This run uses the IHP SG13G2 PDK with a modified .lib file. The gates' delay, capacitance and power values were changed, so the results differ from those of the original IHP SG13G2. The other PDK files (.lef, .gds, wire RC) are unchanged.

$ cat src/rtl/run_ctrl_pkg.sv
// Shared definitions for the run controller: state encoding, default budgets
// and the cycle counter width.
package run_ctrl_pkg;

    typedef enum logic [2:0] {
        ST_IDLE    = 3'd0,
        ST_RUN     = 3'd1,
        ST_DRAIN   = 3'd2,
        ST_DONE    = 3'd3,
        ST_TIMEOUT = 3'd4
    } state_e;

    localparam int unsigned DEF_MAX_CYCLES   = 500000;
    localparam int unsigned DEF_DRAIN_CYCLES = 4;
    localparam int          CNT_W            = 32;

endpackage

$ cat src/rtl/run_ctrl_cycle_counter.sv
// Run-cycle counter with synchronous clear, count enable and a budget-limit
// match flag that fires on the edge that will bring the count to LIMIT.
module cycle_counter
    import run_ctrl_pkg::*;
#(
    parameter int unsigned LIMIT = DEF_MAX_CYCLES
) (
    input  logic             clk,
    input  logic             rst,
    input  logic             clr_i,
    input  logic             en_i,
    output logic [CNT_W-1:0] count_o,
    output logic             atLimit_o
);

    logic [CNT_W-1:0] count_q;

    always_ff @(posedge clk or posedge rst) begin
        if (rst) begin
            count_q <= '0;
        end else if (clr_i) begin
            count_q <= '0;
        end else if (en_i) begin
            count_q <= count_q + CNT_W'(1);
        end
    end

    assign count_o   = count_q;
    assign atLimit_o = en_i && (count_q == CNT_W'(LIMIT - 1));

endmodule

$ cat src/rtl/run_ctrl.sv
// Run controller: launches the pipeline, watches for halt or budget exhaustion,
// drains, and reports. Define RUN_CTRL_SIM_REPORT_EN for the simulation report.
module run_ctrl
    import run_ctrl_pkg::*;
#(
    parameter int unsigned MAX_CYCLES   = DEF_MAX_CYCLES,
    parameter int unsigned DRAIN_CYCLES = DEF_DRAIN_CYCLES
) (
    input  logic             clk,
    input  logic             rst,
    input  logic             start,
    input  logic             clear,
    input  logic             isHalt,
    input  logic [15:0]      ret_val,
    output logic             cpu_run,
    output logic             busy,
    output logic             done,
    output logic             timeout,
    output logic [15:0]      result,
    output logic [CNT_W-1:0] cycles
);

    state_e           state_q;
    logic [CNT_W-1:0] drainCnt_q;
    logic [15:0]      result_q;
    logic             cpuRun_q;
    logic             busy_q;
    logic             done_q;
    logic             timeout_q;
    logic             cntClear;
    logic             atLimit;

    assign cntClear = (state_q == ST_IDLE) && start;

    cycle_counter #(
        .LIMIT (MAX_CYCLES)
    ) u_cycle_counter (
        .clk       (clk),
        .rst       (rst),
        .clr_i     (cntClear),
        .en_i      (state_q == ST_RUN),
        .count_o   (cycles),
        .atLimit_o (atLimit)
    );

    // Output flags are updated alongside each transition so they are pure registers.
    always_ff @(posedge clk or posedge rst) begin
        if (rst) begin
            state_q    <= ST_IDLE;
            drainCnt_q <= '0;
            result_q   <= '0;
            cpuRun_q   <= 1'b0;
            busy_q     <= 1'b0;
            done_q     <= 1'b0;
            timeout_q  <= 1'b0;
        end else begin
            case (state_q)
                ST_IDLE: begin
                    if (start) begin
                        state_q    <= ST_RUN;
                        result_q   <= '0;
                        drainCnt_q <= CNT_W'(DRAIN_CYCLES);
                        cpuRun_q   <= 1'b1;
                        busy_q     <= 1'b1;
                    end
                end
                ST_RUN: begin
                    if (isHalt) begin
                        result_q <= ret_val;
                        cpuRun_q <= 1'b0;
                        if (DRAIN_CYCLES > 0) begin
                            state_q <= ST_DRAIN;
                        end else begin
                            state_q <= ST_DONE;
                            busy_q  <= 1'b0;
                            done_q  <= 1'b1;
                        end
                    end else if (atLimit) begin
                        state_q   <= ST_TIMEOUT;
                        cpuRun_q  <= 1'b0;
                        busy_q    <= 1'b0;
                        timeout_q <= 1'b1;
                    end
                end
                ST_DRAIN: begin
                    drainCnt_q <= drainCnt_q - CNT_W'(1);
                    if (drainCnt_q == CNT_W'(1)) begin
                        state_q <= ST_DONE;
                        busy_q  <= 1'b0;
                        done_q  <= 1'b1;
                    end
                end
                ST_DONE: begin
                    if (clear) begin
                        state_q <= ST_IDLE;
                        done_q  <= 1'b0;
                    end
                end
                ST_TIMEOUT: begin
                    if (clear) begin
                        state_q   <= ST_IDLE;
                        timeout_q <= 1'b0;
                    end
                end
                default: begin
                    state_q   <= ST_IDLE;
                    cpuRun_q  <= 1'b0;
                    busy_q    <= 1'b0;
                    done_q    <= 1'b0;
                    timeout_q <= 1'b0;
                end
            endcase
        end
    end

    assign cpu_run = cpuRun_q;
    assign busy    = busy_q;
    assign done    = done_q;
    assign timeout = timeout_q;
    assign result  = result_q;

`ifdef RUN_CTRL_SIM_REPORT_EN
    logic doneSeen_q;
    logic timeoutSeen_q;

    // Reports once on the first cycle spent in DONE or TIMEOUT.
    always @(posedge clk) begin
        doneSeen_q    <= done_q;
        timeoutSeen_q <= timeout_q;
        if (!rst && done_q && !doneSeen_q) begin
            $display("Finished with << %0d >>", result_q);
            $finish;
        end
        if (!rst && timeout_q && !timeoutSeen_q) begin
            $display("ran for %0d cycles", cycles);
            $finish;
        end
    end
`else
`endif

endmodule

$ cat config.mk
export PLATFORM = ihp-sg13g2
export DESIGN_NAME = run_ctrl
export DESIGN_NICKNAME = d
export VERILOG_FILES = /design/src/rtl/run_ctrl_pkg.sv /design/src/rtl/run_ctrl_cycle_counter.sv /design/src/rtl/run_ctrl.sv
export SDC_FILE = /design/constraint.sdc
export NUM_CORES = 1
export LEC_CHECK = 0
export ABC_AREA = 1
export BUFFER_PORTS_ARGS = -buffer_cell sg13g2_buf_4
export CAP_MARGIN = 10
export CORE_MARGIN = 20
export CORE_UTILIZATION = 45
export DETAILED_ROUTE_END_ITERATION = 16
export LIB_FILES = /design/modified/sg13g2_stdcell_typ_1p20V_25C.lib
export PLACE_DENSITY = 0.65
export REMOVE_ABC_BUFFERS = 1
export SLEW_MARGIN = 20
export SYNTH_ARGS = -nofsm -noshare
export SYNTH_HDL_FRONTEND = slang
export SYNTH_SLANG_ARGS = --single-unit
export TNS_END_PERCENT = 50
$ cat constraint.sdc
create_clock -name clk -period 4.93 [get_ports clk]
set_input_delay 0.493 -clock clk [delete_from_list [all_inputs] [get_ports clk]]
set_output_delay 0.493 -clock clk [all_outputs]
set_load 0.03 [all_outputs]
$ cat ihp-sg13g2_excerpts/config.mk
# Excerpt of ihp-sg13g2/config.mk
# The design's config.mk overrides what is set with ?=.
export DONT_USE_CELLS += \
sg13g2_lgcp_1 \
sg13g2_sighold \
sg13g2_slgcp_1 \
sg13g2_dfrbp_2
export IO_PLACER_V ?= Metal2
export IO_PLACER_H ?= Metal3
export CORE_MARGIN ?= 17.5
export PLACE_DENSITY ?= 0.65
export MIN_ROUTING_LAYER    ?= Metal2
export MAX_ROUTING_LAYER    ?= Metal5
$ cat ihp-sg13g2_excerpts/tech.lef
# Excerpt of ihp-sg13g2/lef/sg13g2_tech.lef
LAYER Metal2
  TYPE ROUTING ;
  DIRECTION VERTICAL ;
  PITCH 0.48 ;
  WIDTH 0.20 ;
END Metal2
LAYER Metal3
  TYPE ROUTING ;
  DIRECTION HORIZONTAL ;
  PITCH 0.42 ;
  WIDTH 0.20 ;
END Metal3
LAYER Metal4
  TYPE ROUTING ;
  DIRECTION VERTICAL ;
  PITCH 0.48 ;
  WIDTH 0.20 ;
END Metal4
LAYER Metal5
  TYPE ROUTING ;
  DIRECTION HORIZONTAL ;
  PITCH 0.42 ;
  WIDTH 0.20 ;
END Metal5
# Excerpt of ihp-sg13g2/lef/sg13g2_stdcell.lef
SITE CoreSite
  CLASS CORE ;
  SIZE 0.48 BY 3.78 ;
END CoreSite
$ cat ihp-sg13g2_excerpts/setRC.tcl
# Excerpt of ihp-sg13g2/setRC.tcl
# kohm/um and pF/um, for estimates until the routed wires are extracted.
set_layer_rc -layer Metal2 -resistance 2.53519E-03 -capacitance 1.69121E-04
set_layer_rc -layer Metal3 -resistance 1.54329E-03 -capacitance 1.82832E-04
set_layer_rc -layer Metal4 -resistance 6.31424E-04 -capacitance 1.66454E-04
set_layer_rc -layer Metal5 -resistance 6.84051E-04 -capacitance 8.57431E-05
set_wire_rc -signal -resistance 2.07259E-03 -capacitance 1.73072E-04
set_wire_rc -clock -resistance 2.48603E-03 -capacitance 1.44812E-04
$ cat ihp-sg13g2_excerpts/modified/cells.lib
/* modified .lib: these are not the original PDK's values */
/* An excerpt, not the whole library; the values are the modified ones that the flow read. It holds,
   for a selection of cell families, the type with the most instances after synthesis of the first
   run. It also covers part of the worst setup path after synthesis of the first run. Some of that
   path's arcs have their delay table, with only the index points near the path's slews and loads.
   The other tables are samples, cut to their first index points. Other cells, attributes and tables
   are omitted. */
/* /design/modified/sg13g2_stdcell_typ_1p20V_25C.lib (modified) */
library (sg13g2_stdcell_typ_1p20V_25C) {
  delay_model : table_lookup;
  capacitive_load_unit (1,pf);
  leakage_power_unit : "1pW";
  time_unit : "1ns";
  voltage_unit : "1V";
  nom_voltage : 1.2;
  power_lut_template (POWER_7x7ds1) {
    variable_1 : input_transition_time;
    variable_2 : total_output_net_capacitance;
  }
  lu_table_template (TIMING_DELAY_7x7ds1) {
    variable_1 : input_net_transition;
    variable_2 : total_output_net_capacitance;
  }
  power_lut_template (passive_POWER_7x1ds1) {
    variable_1 : input_transition_time;
  }
  cell (sg13g2_a21oi_1) {
    area : 9.072;
    cell_leakage_power : 145.386;
    pin (Y) {
      direction : "output";
      function : "!((A1*A2)+B1)";
      max_capacitance : 0.3;
      timing () {
        related_pin : "A1";
        timing_sense : negative_unate;
        timing_type : combinational;
        cell_rise (TIMING_DELAY_7x7ds1) {
          index_1 ("0.0186, 0.0966");
          index_2 ("0.001, 0.0234, 0.039");
          values ( \
            "0.0741181, 0.282351, 0.424603", \
            "0.114784, 0.333636, 0.476558" \
          );
        }
      }
    }
    pin (A1) {
      direction : "input";
      capacitance : 0.00334545;
    }
    pin (A2) {
      direction : "input";
      capacitance : 0.00338493;
    }
    pin (B1) {
      direction : "input";
      capacitance : 0.0031949;
    }
  }
  cell (sg13g2_and3_1) {
    area : 12.7008;
    cell_leakage_power : 180.394;
    pin (X) {
      direction : "output";
      function : "(A*B*C)";
      max_capacitance : 0.3;
      timing () {
        related_pin : "A";
        timing_sense : positive_unate;
        timing_type : combinational;
        cell_rise (TIMING_DELAY_7x7ds1) {
          index_1 ("0.0186, 0.0966");
          index_2 ("0.001, 0.0234");
          values ( \
            "0.156427, 0.287984", \
            "0.211758, 0.344203" \
          );
        }
      }
    }
    pin (A) {
      direction : "input";
      capacitance : 0.00349929;
    }
    pin (B) {
      direction : "input";
      capacitance : 0.00346989;
    }
    pin (C) {
      direction : "input";
      capacitance : 0.00348102;
    }
  }
  cell (sg13g2_buf_1) {
    area : 7.2576;
    cell_leakage_power : 226.15;
    pin (X) {
      direction : "output";
      function : "A";
      max_capacitance : 0.3;
      timing () {
        related_pin : "A";
        timing_sense : positive_unate;
        timing_type : combinational;
        cell_rise (TIMING_DELAY_7x7ds1) {
          index_1 ("0.0186, 0.0966");
          index_2 ("0.001, 0.0234, 0.039");
          values ( \
            "0.0725633, 0.16836, 0.231981", \
            "0.121142, 0.217873, 0.281598" \
          );
        }
      }
    }
    pin (A) {
      direction : "input";
      capacitance : 0.00239919;
    }
  }
  cell (sg13g2_dfrbpq_1) {
    area : 48.9888;
    cell_leakage_power : 837.246;
    pin (Q) {
      direction : "output";
      function : "IQ";
      max_capacitance : 0.3;
      timing () {
        related_pin : "CLK";
        timing_sense : non_unate;
        timing_type : rising_edge;
        cell_rise (TIMING_DELAY_7x7ds1) {
          index_1 ("0.0186, 0.0966");
          index_2 ("0.0234, 0.039, 0.0648, 0.108");
          values ( \
            "0.405447, 0.484716, 0.616238, 0.835", \
            "0.475255, 0.554735, 0.685602, 0.904509" \
          );
        }
      }
    }
    pin (CLK) {
      direction : "input";
      capacitance : 0.00276968;
      internal_power () {
        rise_power (passive_POWER_7x1ds1) {
          index_1 ("0.0186, 0.0966, 0.174");
          values ( \
            "0.00894791, 0.00863501, 0.00865639" \
          );
        }
      }
    }
    pin (D) {
      direction : "input";
      capacitance : 0.00141962;
    }
    pin (RESET_B) {
      direction : "input";
      capacitance : 0.00508666;
    }
    ff (IQ,IQN) {
      clear : "RESET_B'";
      clocked_on : "CLK";
      next_state : "D";
    }
  }
  cell (sg13g2_inv_1) {
    area : 5.4432;
    cell_leakage_power : 98.285;
    pin (Y) {
      direction : "output";
      function : "!(A)";
      max_capacitance : 0.3;
      timing () {
        related_pin : "A";
        timing_sense : negative_unate;
        timing_type : combinational;
        cell_rise (TIMING_DELAY_7x7ds1) {
          index_1 ("0.0186, 0.0966");
          index_2 ("0.001, 0.0234, 0.039");
          values ( \
            "0.0224155, 0.0925376, 0.139669", \
            "0.0434184, 0.138843, 0.187853" \
          );
        }
      }
    }
    pin (A) {
      direction : "input";
      capacitance : 0.00344094;
    }
  }
  cell (sg13g2_nand2_1) {
    area : 7.2576;
    cell_leakage_power : 148.679;
    pin (Y) {
      direction : "output";
      function : "!(A*B)";
      max_capacitance : 0.3;
      timing () {
        related_pin : "B";
        timing_sense : negative_unate;
        timing_type : combinational;
        cell_fall (TIMING_DELAY_7x7ds1) {
          index_1 ("0.174, 0.3294, 0.6408, 1.263");
          index_2 ("0.001, 0.0234");
          values ( \
            "0.112436, 0.298466", \
            "0.140346, 0.376331", \
            "0.177422, 0.497488", \
            "0.230107, 0.676623" \
          );
        }
      }
      internal_power () {
        related_pin : "B";
        rise_power (POWER_7x7ds1) {
          index_1 ("0.0186, 0.0966, 0.174");
          index_2 ("0.001, 0.0234");
          values ( \
            "0.00164961, 0.00177438", \
            "0.0015206, 0.00165926", \
            "0.00161898, 0.00160711" \
          );
        }
      }
    }
    pin (A) {
      direction : "input";
      capacitance : 0.00314566;
    }
    pin (B) {
      direction : "input";
      capacitance : 0.00324615;
    }
  }
  cell (sg13g2_nand3_1) {
    area : 9.072;
    pin (Y) {
      direction : "output";
      function : "!(A*B*C)";
      max_capacitance : 0.3;
      timing () {
        related_pin : "A";
        timing_sense : negative_unate;
        timing_type : combinational;
        cell_fall (TIMING_DELAY_7x7ds1) {
          index_1 ("0.174, 0.3294, 0.6408");
          index_2 ("0.001, 0.0234");
          values ( \
            "0.130162, 0.38354", \
            "0.164382, 0.473035", \
            "0.214089, 0.610567" \
          );
        }
      }
    }
    pin (A) {
      direction : "input";
      capacitance : 0.00313895;
    }
    pin (B) {
      direction : "input";
      capacitance : 0.00328034;
    }
    pin (C) {
      direction : "input";
      capacitance : 0.0032473;
    }
  }
  cell (sg13g2_nand4_1) {
    area : 10.8864;
    pin (Y) {
      direction : "output";
      function : "!(A*B*C*D)";
      max_capacitance : 0.3;
      timing () {
        related_pin : "A";
        timing_sense : negative_unate;
        timing_type : combinational;
        cell_fall (TIMING_DELAY_7x7ds1) {
          index_1 ("0.0966, 0.174");
          index_2 ("0.001, 0.0234");
          values ( \
            "0.126591, 0.409642", \
            "0.154589, 0.460172" \
          );
        }
      }
    }
    pin (A) {
      direction : "input";
      capacitance : 0.00312942;
    }
    pin (B) {
      direction : "input";
      capacitance : 0.00328127;
    }
    pin (C) {
      direction : "input";
      capacitance : 0.00330169;
    }
    pin (D) {
      direction : "input";
      capacitance : 0.00326928;
    }
  }
  cell (sg13g2_nor2_1) {
    area : 7.2576;
    cell_leakage_power : 140.97;
    pin (Y) {
      direction : "output";
      function : "!(A+B)";
      max_capacitance : 0.3;
      timing () {
        related_pin : "A";
        timing_sense : negative_unate;
        timing_type : combinational;
        cell_rise (TIMING_DELAY_7x7ds1) {
          index_1 ("0.0966, 0.174");
          index_2 ("0.001, 0.0234, 0.039");
          values ( \
            "0.0931671, 0.289737, 0.417652", \
            "0.111425, 0.328298, 0.457845" \
          );
        }
      }
    }
    pin (A) {
      direction : "input";
      capacitance : 0.00346638;
    }
    pin (B) {
      direction : "input";
      capacitance : 0.00332773;
    }
  }
  cell (sg13g2_nor3_2) {
    area : 16.3296;
    pin (Y) {
      direction : "output";
      function : "!(A+B+C)";
      max_capacitance : 0.6;
      timing () {
        related_pin : "C";
        timing_sense : negative_unate;
        timing_type : combinational;
        cell_rise (TIMING_DELAY_7x7ds1) {
          index_1 ("0.174, 0.3294");
          index_2 ("0.001, 0.0468");
          values ( \
            "0.118983, 0.445096", \
            "0.146811, 0.529387" \
          );
        }
      }
    }
    pin (A) {
      direction : "input";
      capacitance : 0.00656605;
    }
    pin (B) {
      direction : "input";
      capacitance : 0.00655705;
    }
    pin (C) {
      direction : "input";
      capacitance : 0.00635191;
    }
  }
  cell (sg13g2_o21ai_1) {
    area : 9.072;
    cell_leakage_power : 184.894;
    pin (Y) {
      direction : "output";
      function : "!((A1+A2)*B1)";
      max_capacitance : 0.3;
      timing () {
        related_pin : "A1";
        timing_sense : negative_unate;
        timing_type : combinational;
        cell_rise (TIMING_DELAY_7x7ds1) {
          index_1 ("0.0186, 0.0966, 0.174");
          index_2 ("0.001, 0.0234");
          values ( \
            "0.116973, 0.391347", \
            "0.16686, 0.448056", \
            "0.199297, 0.496589" \
          );
        }
      }
      internal_power () {
        related_pin : "B1";
        rise_power (POWER_7x7ds1) {
          index_1 ("0.0186, 0.0966");
          index_2 ("0.001, 0.0234, 0.039");
          values ( \
            "0.00153626, 0.00200214, 0.00199522", \
            "0.00139714, 0.00178803, 0.00182338" \
          );
        }
      }
    }
    pin (A1) {
      direction : "input";
      capacitance : 0.00300068;
    }
    pin (A2) {
      direction : "input";
      capacitance : 0.00297313;
    }
    pin (B1) {
      direction : "input";
      capacitance : 0.00285657;
    }
  }
}
# results with the modified .lib
# Cells and area after synthesis of the first run, for the excerpt's cell types
# synth_cell_usage
cell	n	total_area_um2
dfrbpq_1	87	4262.0
inv_1	75	408.2
nand2_1	65	471.7
nor2_1	58	420.9
nand3_1	49	444.5
o21ai_1	47	426.4
a21oi_1	14	127.0
buf_1	14	101.6
nand4_1	7	76.2
and3_1	5	63.5
nor3_2	3	49.0
types not in the excerpt (12)	90	894.4
all cells	514	7745.6

# Slew, load and delay along the worst setup path after synthesis of the first run
# No wires, ideal clock.
# synth_path_start
path_kind	reg2reg
launch_clock_arrival_ns	0.0000
# synth_path_arcs
cell	arc	edge_in_out	in_slew_ns	load_pF	arc_delay_ns	out_arrival_ns
dfrbpq_1	CLK->Q	rise->rise	0.0000	0.0434	0.4903	0.4903
nand2_1	B->Y	rise->fall	0.3350	0.0035	0.1675	0.6578
nor2_1	A->Y	fall->rise	0.1194	0.0101	0.1807	0.8385
nand4_1	A->Y	rise->fall	0.1623	0.0094	0.2637	1.1022
nor3_2	C->Y	fall->rise	0.2608	0.0067	0.1788	1.2810
nand4_1	A->Y	rise->fall	0.1596	0.0118	0.2949	1.5758
nor3_2	C->Y	fall->rise	0.2965	0.0160	0.2626	1.8384
nand3_1	A->Y	rise->fall	0.2429	0.0062	0.2098	2.0483
nand2_1	A->Y	fall->rise	0.1706	0.0032	0.0977	2.1460
nand2_1	A->Y	rise->fall	0.0785	0.0032	0.0890	2.2350
nor2b_1	A->Y	fall->rise	0.0830	0.0014	0.0808	2.3157
# synth_path_end
arrival_time_ns	2.3157
t_required_ns	4.6927
slack_ns	2.3770

# results with the modified .lib
==> flow_summary.yaml, run 1 <==
run_status:
  status: "finished, violations left"
  violations: "fanout limit"
sta:
  holdWs_ns: 0.253
  setup_viol: 0
  maxSlewHeadroom: 0.756
  hold_viol_final: 0
  fin_crit_ns: 2.98
  post-route-period-util: 0.604
  clock-skew-final_ns: 0.00611
  timing.setup.tns_ns: 0
  fmax_mhz: 336
  drv_fanout: 1
  rsz0062_at_grt: "false"
  worstMarginPinSlew_ns: 0.612
  slew_violations: 0
min_path:
  hold_path.startpoint: "ret_val[14]"
  worstHoldEndpoint: "result[14]"
  hold_path_depth: 3
  hp-class: "input port to flop"
yosys:
  synth_top_cell_area_share: 0.550
  ys_warn_count: 1
  yosys.cell_types.count: 23
  synth_seq_cells: 87
  synthTopCellsByArea: "dfrbpq_1, nand2_1, nand3_1, o21ai_1, nor2_1"
  synthXorXnorAreaFrac: 0
  synth_simple_gate_area_frac: 0.296
  synth_comb_area_leader: "simple AND/OR/NAND/NOR gates"
  avgSynthCellArea_sq_um: 15.1
  ys_seq_area_frac: 0.550
  muxShareOfSynthArea: 0
  syn-cell-area_sq_um: 7750
  syn-instance-count: 514
  synth-compound-area-share: 0.0846
  synth_top_area_cell: "dfrbpq_1"
global_route:
  grt_pass1_wl_microns: 24100
  use_metal3: 0.112
  grt_use_total: 0.0709
  overflow: 0
  grtUsagemetal4: 0
  grt_max_degree: 17
  grtUsagemetal2: 0.180
  grt_pass1_vias: 3830
  antenna_found_initial: 0
  busiest_layer: "Metal2"
place:
  port_buffers: 72
  gp_congestion: 0.453
  dp_hpwl_microns: 11800
critical_path:
  critPathMaxFanout: 8
  critical_path_arrival_ns: 3.22
  r2r-end: "result[10]"
  required_ns: 5.17
  r2r_slack_ns: 1.95
  rr_worst_depth: 9
  criticalPathCategory: "flop to flop"
  cp-start-kind: "flop"
  endpoint_kind: "flop"
  cp-startpoint: "state_q[0]"
  r2r-start: "state_q[0]"
final_layout:
  fillers: 891
  mostFrequentLayoutCells: "dfrbpq_1, inv_1, buf_4"
  antenna_cells: 0
  fin_nets: 643
  area_growth_pct: 21.2
  drive_above_1_share: 0.188
  final_common_cell: "dfrbpq_1"
detailed_routing:
  wire_per_inst_microns: 23.6
  vias_per_cell: 5.85
  drt_iter0_drc: 255
  first_pass_iters: 4
  wl_microns: 14800
  num_vias: 3678
  drc_errors: 0
  ant_nets: 0
die:
  core_area_sq_um: 16300
  rows: 33
  dieArea_sq_um: 29300
  taps: 0
  die_h_microns: 171
  pin_count: 73
  floorplan.initialDensity: 0.476
  die_x_microns: 171
clock_tree:
  cts-buffers-inserted: 17
  post_cts_resized: 0
  hold_buffers: 0
  clock_latency_ns: 0.52
  cts-root-buf: "buf_4"
  cts_tree: "built"
  cts.path.max_buffers: 2
  clk_pin_slew_ns: 0.06
  htreeDepth: 4
  numClockSinks: 87
  cts_setup_buffers: 0
pwr:
  vdd_drop_max_mv: 2.54
  p_per_area_nw_per_um2: 231
  power_w: 0.00217
  leakage_nw: 1190
run:
  cap_violations: 0
-- cell families (layout without fill, tap and decap cells) --
family	after synthesis	count (layout)
buf+inv	93	208
compound gates	69	69
flops	87	87
simple gates	265	265
-- Yosys cell counts --
| cell type | number |
|---|---|
| a21o_1 | 4 |
| a21oi_1 | 14 |
| a221oi_1 | 2 |
| a22oi_1 | 2 |
| and3_1 | 5 |
| buf_1 | 14 |
| dfrbpq_1 | 87 |
| inv_1 | 75 |
| inv_2 | 4 |
| nand2_1 | 65 |
| nand2_2 | 4 |
| nand2b_1 | 9 |
| nand3_1 | 49 |
| nand3b_1 | 2 |
| nand4_1 | 7 |
| nor2_1 | 58 |
| nor2_2 | 8 |
| nor2b_1 | 11 |
| nor3_1 | 35 |
| nor3_2 | 3 |
| nor4_1 | 8 |
| nor4_2 | 1 |
| o21ai_1 | 47 |
-- worst max-delay path by stage --
stage	end	slack, ns	cells past startpoint
after floorplan	result[0]	1.02	6
after global placement	u_cycle_counter.count_o[31]	2.14	10
after detailed placement	result[10]	1.95	9
after CTS	result[10]	1.91	9
after global routing	result[10]	1.62	9
final	result[10]	1.95	9
-- power breakdown --
part,internal (W),switching [W]
logic,0.000226,0.000406
registers,0.000973,0.0000898
clock network,0.000287,0.000185
-- worst max-delay path, cell delays in order, from the launching register on --
cell and delay [ns]:
dfrbpq_1 0.42, nor2_1 0.22, nand2_1 0.20, nor2_2 0.26, inv_1 0.24, o21ai_1 0.39
buf_1 0.38, buf_1 0.29, nand3_1 0.19, o21ai_1 0.12
-- layer usage --
layer | share of wire | vias to the layer above | wire, microns
Metal1 | - | 1984 | -
Metal2 | 0.53 | 1649 | 7900
Metal3 | 0.45 | 45 | 6730
Metal4 | 0.013 | 0 | 199
Metal5 | 0 | - | 0
-- layout make-up --
cell class	count	area (sq um)	area share
flip-flops and latches	87	4260	0.454
multi-input cells	334	2940	0.314
repair buffers	103	1270	0.135
clock buffers	26	474	0.0504
inverters	79	437	0.0466
-- through the flow --
| step | utilization | setup WS, ns | cells | area [sq um] |
|---|---|---|---|---|
| 2_1_floorplan | - | 1.02 | 500 | 7640 |
| 3_3_place_gp | 0.547 | 2.14 | 603 | 8910 |
| 3_5_place_dp | 0.547 | 1.95 | 603 | 8910 |
| 4_1_cts | 0.576 | 1.91 | 629 | 9390 |
| 5_1_grt | 0.576 | 1.62 | 629 | 9390 |
| 6_report | 0.576 | 1.95 | 629 | 9390 |
-- sequential cells by signal, summed over array words and instances (netlist names) --
signal / count
cpu_run: 1
result: 16
timeout: 1
state_q: 3
drainCnt_q: 32
busy: 1
done: 1
u_cycle_counter.count_o: 32
Power figures use the tool's default switching activity.
==> inputs of run 2 (changes only) <==
- clock period: 4.93 -> 2.97 ns (I/O delays scaled with it)
# results with the modified .lib
==> run 2 against run 1 <==
Against the previous run:
- setup slack worse by 1.8 ns
- clock-buffer cell count stayed put
- largest cell class unchanged
- the flow still finishes with violations (fanout limit)
- non-clock buffer count is 11 higher
- clock power is 67% higher
- sequential share of layout area is 0.52 points lower
- first-iteration DRC count is 27% lower
==> flow_summary.yaml, run 2 (synthesized netlist as in run 1, its figures left out) <==
run_status:
  status: "finished, violations left"
  violations: "fanout limit"
clock_tree:
  cts-buffers-inserted: 17
  cts-root-buf: "buf_4"
  clk_pin_slew_ns: 0.06
  htreeDepth: 4
  cts.path.max_buffers: 2
  cts_tree: "built"
  clock_latency_ns: 0.54
  numClockSinks: 87
die:
  floorplan.initialDensity: 0.476
  dieArea_sq_um: 29300
  pin_count: 73
  die_h_microns: 171
  rows: 33
  taps: 0
  die_x_microns: 171
  core_area_sq_um: 16300
global_route:
  grt_max_degree: 17
  grt_pass1_wl_microns: 24200
  antenna_found_initial: 0
  grt_use_total: 0.0720
  grt_pass1_vias: 3892
  overflow: 0
critical_path:
  critPathMaxFanout: 5
  endpoint_kind: "flop"
  critical_path_arrival_ns: 3.10
  cpMaxStageDelayCell: "dfrbpq_1"
  criticalPathCategory: "flop to flop"
  crit_chain: "nand2_1 -> nor2_2 -> nand4_1 -> nor3_2 -> nand4_1 -> nor3_2 -> nand3_1 -> nand2_1 -> nand2_1 -> nor2b_1"
  r2r_slack_ns: 0.18
  required_ns: 3.27
  cp-start-kind: "flop"
  cp_slowest_stage_delay_ns: 0.45
  timing.critical_path.mode_cell: "nand2_1"
final_layout:
  fin_nets: 654
  antenna_cells: 0
  drive_above_1_share: 0.194
  area_growth_pct: 22.6
  final_common_cell: "dfrbpq_1"
  fillers: 854
  mostFrequentLayoutCells: "dfrbpq_1, inv_1, buf_4"
sta:
  fin_crit_ns: 2.79
  clock-skew-final_ns: 0.00509
  slew_violations: 0
  fmax_mhz: 358
  worstMarginPinSlew_ns: 0.446
  setup_viol: 0
  drv_fanout: 1
  timing.setup.tns_ns: 0
  hold_viol_final: 0
  maxSlewHeadroom: 0.822
  post-route-period-util: 0.940
detailed_routing:
  drc_errors: 0
  first_pass_iters: 4
  wire_per_inst_microns: 23.5
  vias_per_cell: 5.97
  ant_nets: 0
  drt_iter0_drc: 186
  wl_microns: 15000
  num_vias: 3822
place:
  dp_hpwl_microns: 11600
  gp_congestion: 0.453
  port_buffers: 72
pwr:
  leakage_nw: 1190
  p_per_area_nw_per_um2: 382
  vdd_drop_max_mv: 4.15
  power_w: 0.00362
run:
  cap_violations: 0
min_path:
  hp-class: "input port to flop"
==> run 2: cell count changes in the layout (fill, tap and decap cells not counted), sizes merged <==
cell,change
buf,+10
dlygate4sd3,+1
==> run 2: area by class of cell <==
class | count | area (sq um) | share of cell area
sequential | 87 | 4260 | 0.449
multi-input combinational | 334 | 2960 | 0.312
timing repair buffer | 114 | 1360 | 0.143
clock buffer | 26 | 474 | 0.0499
inverter | 79 | 437 | 0.0460
==> run 2: what timing repair did <==
| action | CTS | global route |
|---|---|---|
| setup buffers | 0 | 4 |
| gates resized for setup | 0 | 5 |
| hold buffers | 0 | 1 |
| endpoints found under the setup margin | 0 | 6 |
| endpoints found under the hold margin | 0 | 1 |
==> run 2: layer usage <==
metal,global-route usage,wire length (microns),share of wire
Metal2,0.188,8240,0.55
Metal3,0.110,6660,0.44
Metal4,0,144,0.0096
Metal5,0,0,0
==> run 2: path summary, 6_finish.rpt <==
| check | endpoint | cells after the start | startpoint |
|---|---|---|---|
| min in group asynchronous | drainCnt_q[16] | 2 | rst |
| max in group asynchronous | result[11] | 4 | rst |
| worst min register to register | result[6] | 2 | result[6] |
| worst min-delay path | result[3] | 3 | ret_val[3] |
| worst max register to register | u_cycle_counter.count_o[31] | 10 | u_cycle_counter.count_o[1] |
| worst max-delay path | u_cycle_counter.count_o[31] | 10 | u_cycle_counter.count_o[1] |
==> run 2: power by group <==
part	internal, W	switching (W)
logic	0.000384	0.000686
clock network	0.000478	0.000310
registers	0.00161	0.000151
==> run 2: worst max-delay path: cells and delay by family (launching register included) <==
| kind | cells | cell delay (ns) |
|---|---|---|
| DFF | 1 | 0.45 |
| and+or+nand+nor | 10 | 2.13 |
==> run 2: per-stage QoR <==
step | util | setup WS (ns) | std cells | instance area (sq um) | hold slack (ns)
after floorplan | - | -0.938 | 500 | 7640 | 0.446
after global placement | 0.550 | 0.352 | 609 | 8960 | 0.534
after detailed placement | 0.550 | 0.253 | 609 | 8960 | 0.539
after CTS | 0.579 | 0.215 | 635 | 9430 | 0.0208
after global routing | 0.583 | -0.0718 | 640 | 9500 | 0.00763
final | 0.583 | 0.177 | 640 | 9500 | 0.0444
==> inputs of run 3 (changes only) <==
- BUFFER_PORTS_ARGS: -buffer_cell sg13g2_buf_4 -> default
- DONT_BUFFER_PORTS: default -> 1
- PLACE_DENSITY: 0.65 -> 0.6
# results with the modified .lib
==> run 3 against run 2 <==
Against the previous run:
- sequential share of layout area is 2.7 points higher
- final cell count is 3.6% lower
- clock-buffer cell count stayed put
- clock skew is 0.0018 ns higher
- the run still ends with fanout limit unresolved
- sequential power up 5%
- via count down 3.9%
- combinational power decreased by 19%
- non-clock buffer count down 23
- critical path depth up 2
- cell area shrank 5.6%
- utilization shrank 3.3 points
- largest cell class unchanged
- routed wire length is 1.6% lower
- largest power group unchanged
==> flow_summary.yaml, run 3 (synthesized netlist as in run 1, its figures left out) <==
detailed_routing:
  dr_wl_metal4_microns: 263
  wire_per_inst_microns: 24.0
  wl_metal2_microns: 7470
  drt_iter0_drc: 124
  drc_errors: 0
  num_vias: 3673
  highest_layer: "Metal4"
  ant_nets: 0
  wl_metal3_microns: 7070
  first_pass_iters: 4
  vias_per_cell: 5.95
  wl_microns: 14800
final_layout:
  final_common_cell: "dfrbpq_1"
  fin_nets: 631
  antenna_cells: 0
  drive_above_1_share: 0.0827
  mostFrequentLayoutCells: "dfrbpq_1, inv_1, buf_1"
  area_growth_pct: 15.7
sta:
  setup_viol: 0
  slew_violations: 0
  drv_fanout: 1
  timing.setup.tns_ns: 0
  layout_setup_ws_ns: 0.305
  rsz0062_at_grt: "false"
  holdWs_ns: 0.0399
  post-route-period-util: 0.897
  hold_viol_final: 0
  clock-skew-final_ns: 0.00690
  fin_crit_ns: 2.67
  maxSlewHeadroom: 0.831
  worstMarginPinSlew_ns: 0.425
  fmax_mhz: 375
critical_path:
  critPathMaxFanout: 5
  cp-start-kind: "flop"
  r2r_slack_ns: 0.30
  critical_path_arrival_ns: 2.96
  r2r-end: "drainCnt_q[31]"
  required_ns: 3.27
  cp-endpoint: "drainCnt_q[31]"
  rr_worst_depth: 12
  criticalPathCategory: "flop to flop"
  cp-startpoint: "drainCnt_q[12]"
  endpoint_kind: "flop"
  r2r-start: "drainCnt_q[12]"
die:
  rows: 33
  die_x_microns: 171
  die_h_microns: 171
  dieArea_sq_um: 29300
  floorplan.initialDensity: 0.476
  taps: 0
  core_area_sq_um: 16300
  pin_count: 73
clock_tree:
  cts-root-buf: "buf_4"
  cts_tree: "built"
  cts.path.max_buffers: 2
  numClockSinks: 87
  clk_pin_slew_ns: 0.06
  htreeDepth: 4
  clock_latency_ns: 0.53
  cts-buffers-inserted: 17
min_path:
  hp-class: "input port to flop"
pwr:
  leakage_nw: 1220
  power_w: 0.00350
  vdd_drop_max_mv: 3.67
  p_per_area_nw_per_um2: 391
global_route:
  grt_pass1_vias: 3762
  grt_use_total: 0.0700
  grt_max_degree: 17
  antenna_found_initial: 0
  overflow: 0
  grt_pass1_wl_microns: 23300
place:
  gp_congestion: 0.469
  preCtsSetupSlack_ns: 0.133
  dp_hpwl_microns: 11600
  port_buffers: 0
run:
  cap_violations: 0
run_status:
  status: "finished, violations left"
  violations: "fanout limit"
[run 3: cell count changes in the layout (fill, tap and decap cells not counted), sizes merged]
| cell | before | now |
|---|---|---|
| buf | 139 | 99 |
| dlygate4sd3 | 1 | 18 |
[run 3: worst max-delay path, cell delays in order, from the launching register on]
cell	delay, ns
dfrbpq_1	0.37
nor3_1	0.26
nand2b_1	0.24
nor2_1	0.18
nand2_1	0.22
nor2_2	0.19
nand2_2	0.13
inv_2	0.06
nand2_2	0.09
inv_2	0.06
nand3_1	0.25
o21ai_1	0.28
nand2_1	0.11
[run 3: timing repair]
action                     in CTS  in global routing
hold endpoints to repair       17                  1
setup endpoints to repair       0                  5
gates resized for setup         0                  4
hold buffers                   17                  1
setup buffers                   0                  2
[run 3: where the power goes]
group / total [W] / switching (W) / internal, W
Combinational: 0.000865 / 0.000580 / 0.000285
Clock: 0.000787 / 0.000309 / 0.000478
Sequential: 0.00185 / 0.000232 / 0.00162
[run 3: how the worst min path moves through the flow]
stage	slack [ns]	cells after the start	start	to
after global placement	0.46	1	start	u_cycle_counter.count_o[23]
after detailed placement	0.46	1	start	u_cycle_counter.count_o[23]
after CTS	0.007	2	clear	state_q[2]
after floorplan	0.45	1	start	u_cycle_counter.count_o[23]
final	0.04	3	isHalt	state_q[2]
after global routing	0.02	3	isHalt	state_q[2]
[run 3: metal layers]
metal	GRT usage	vias to the layer above
Metal1	-	1958
Metal2	0.167	1667
Metal3	0.118	48
Metal4	0.00110	0
Metal5	0	-
[run 3: cell type report]
type | instances | area (sq um)
Sequential cell | 87 | 4260
Clock buffer | 26 | 474
Inverter | 79 | 437
Fill cell | 940 | 7320
Multi-Input combinational cell | 334 | 2960
Timing Repair Buffer | 91 | 826
[run 3: per-stage QoR]
stage	instance area, sq um	cells	utilization
global placement	8160	571	0.501
global route	8960	617	0.550
detailed placement	8160	571	0.501
floorplan	7640	500	-
CTS	8910	614	0.547
finish	8960	617	0.550
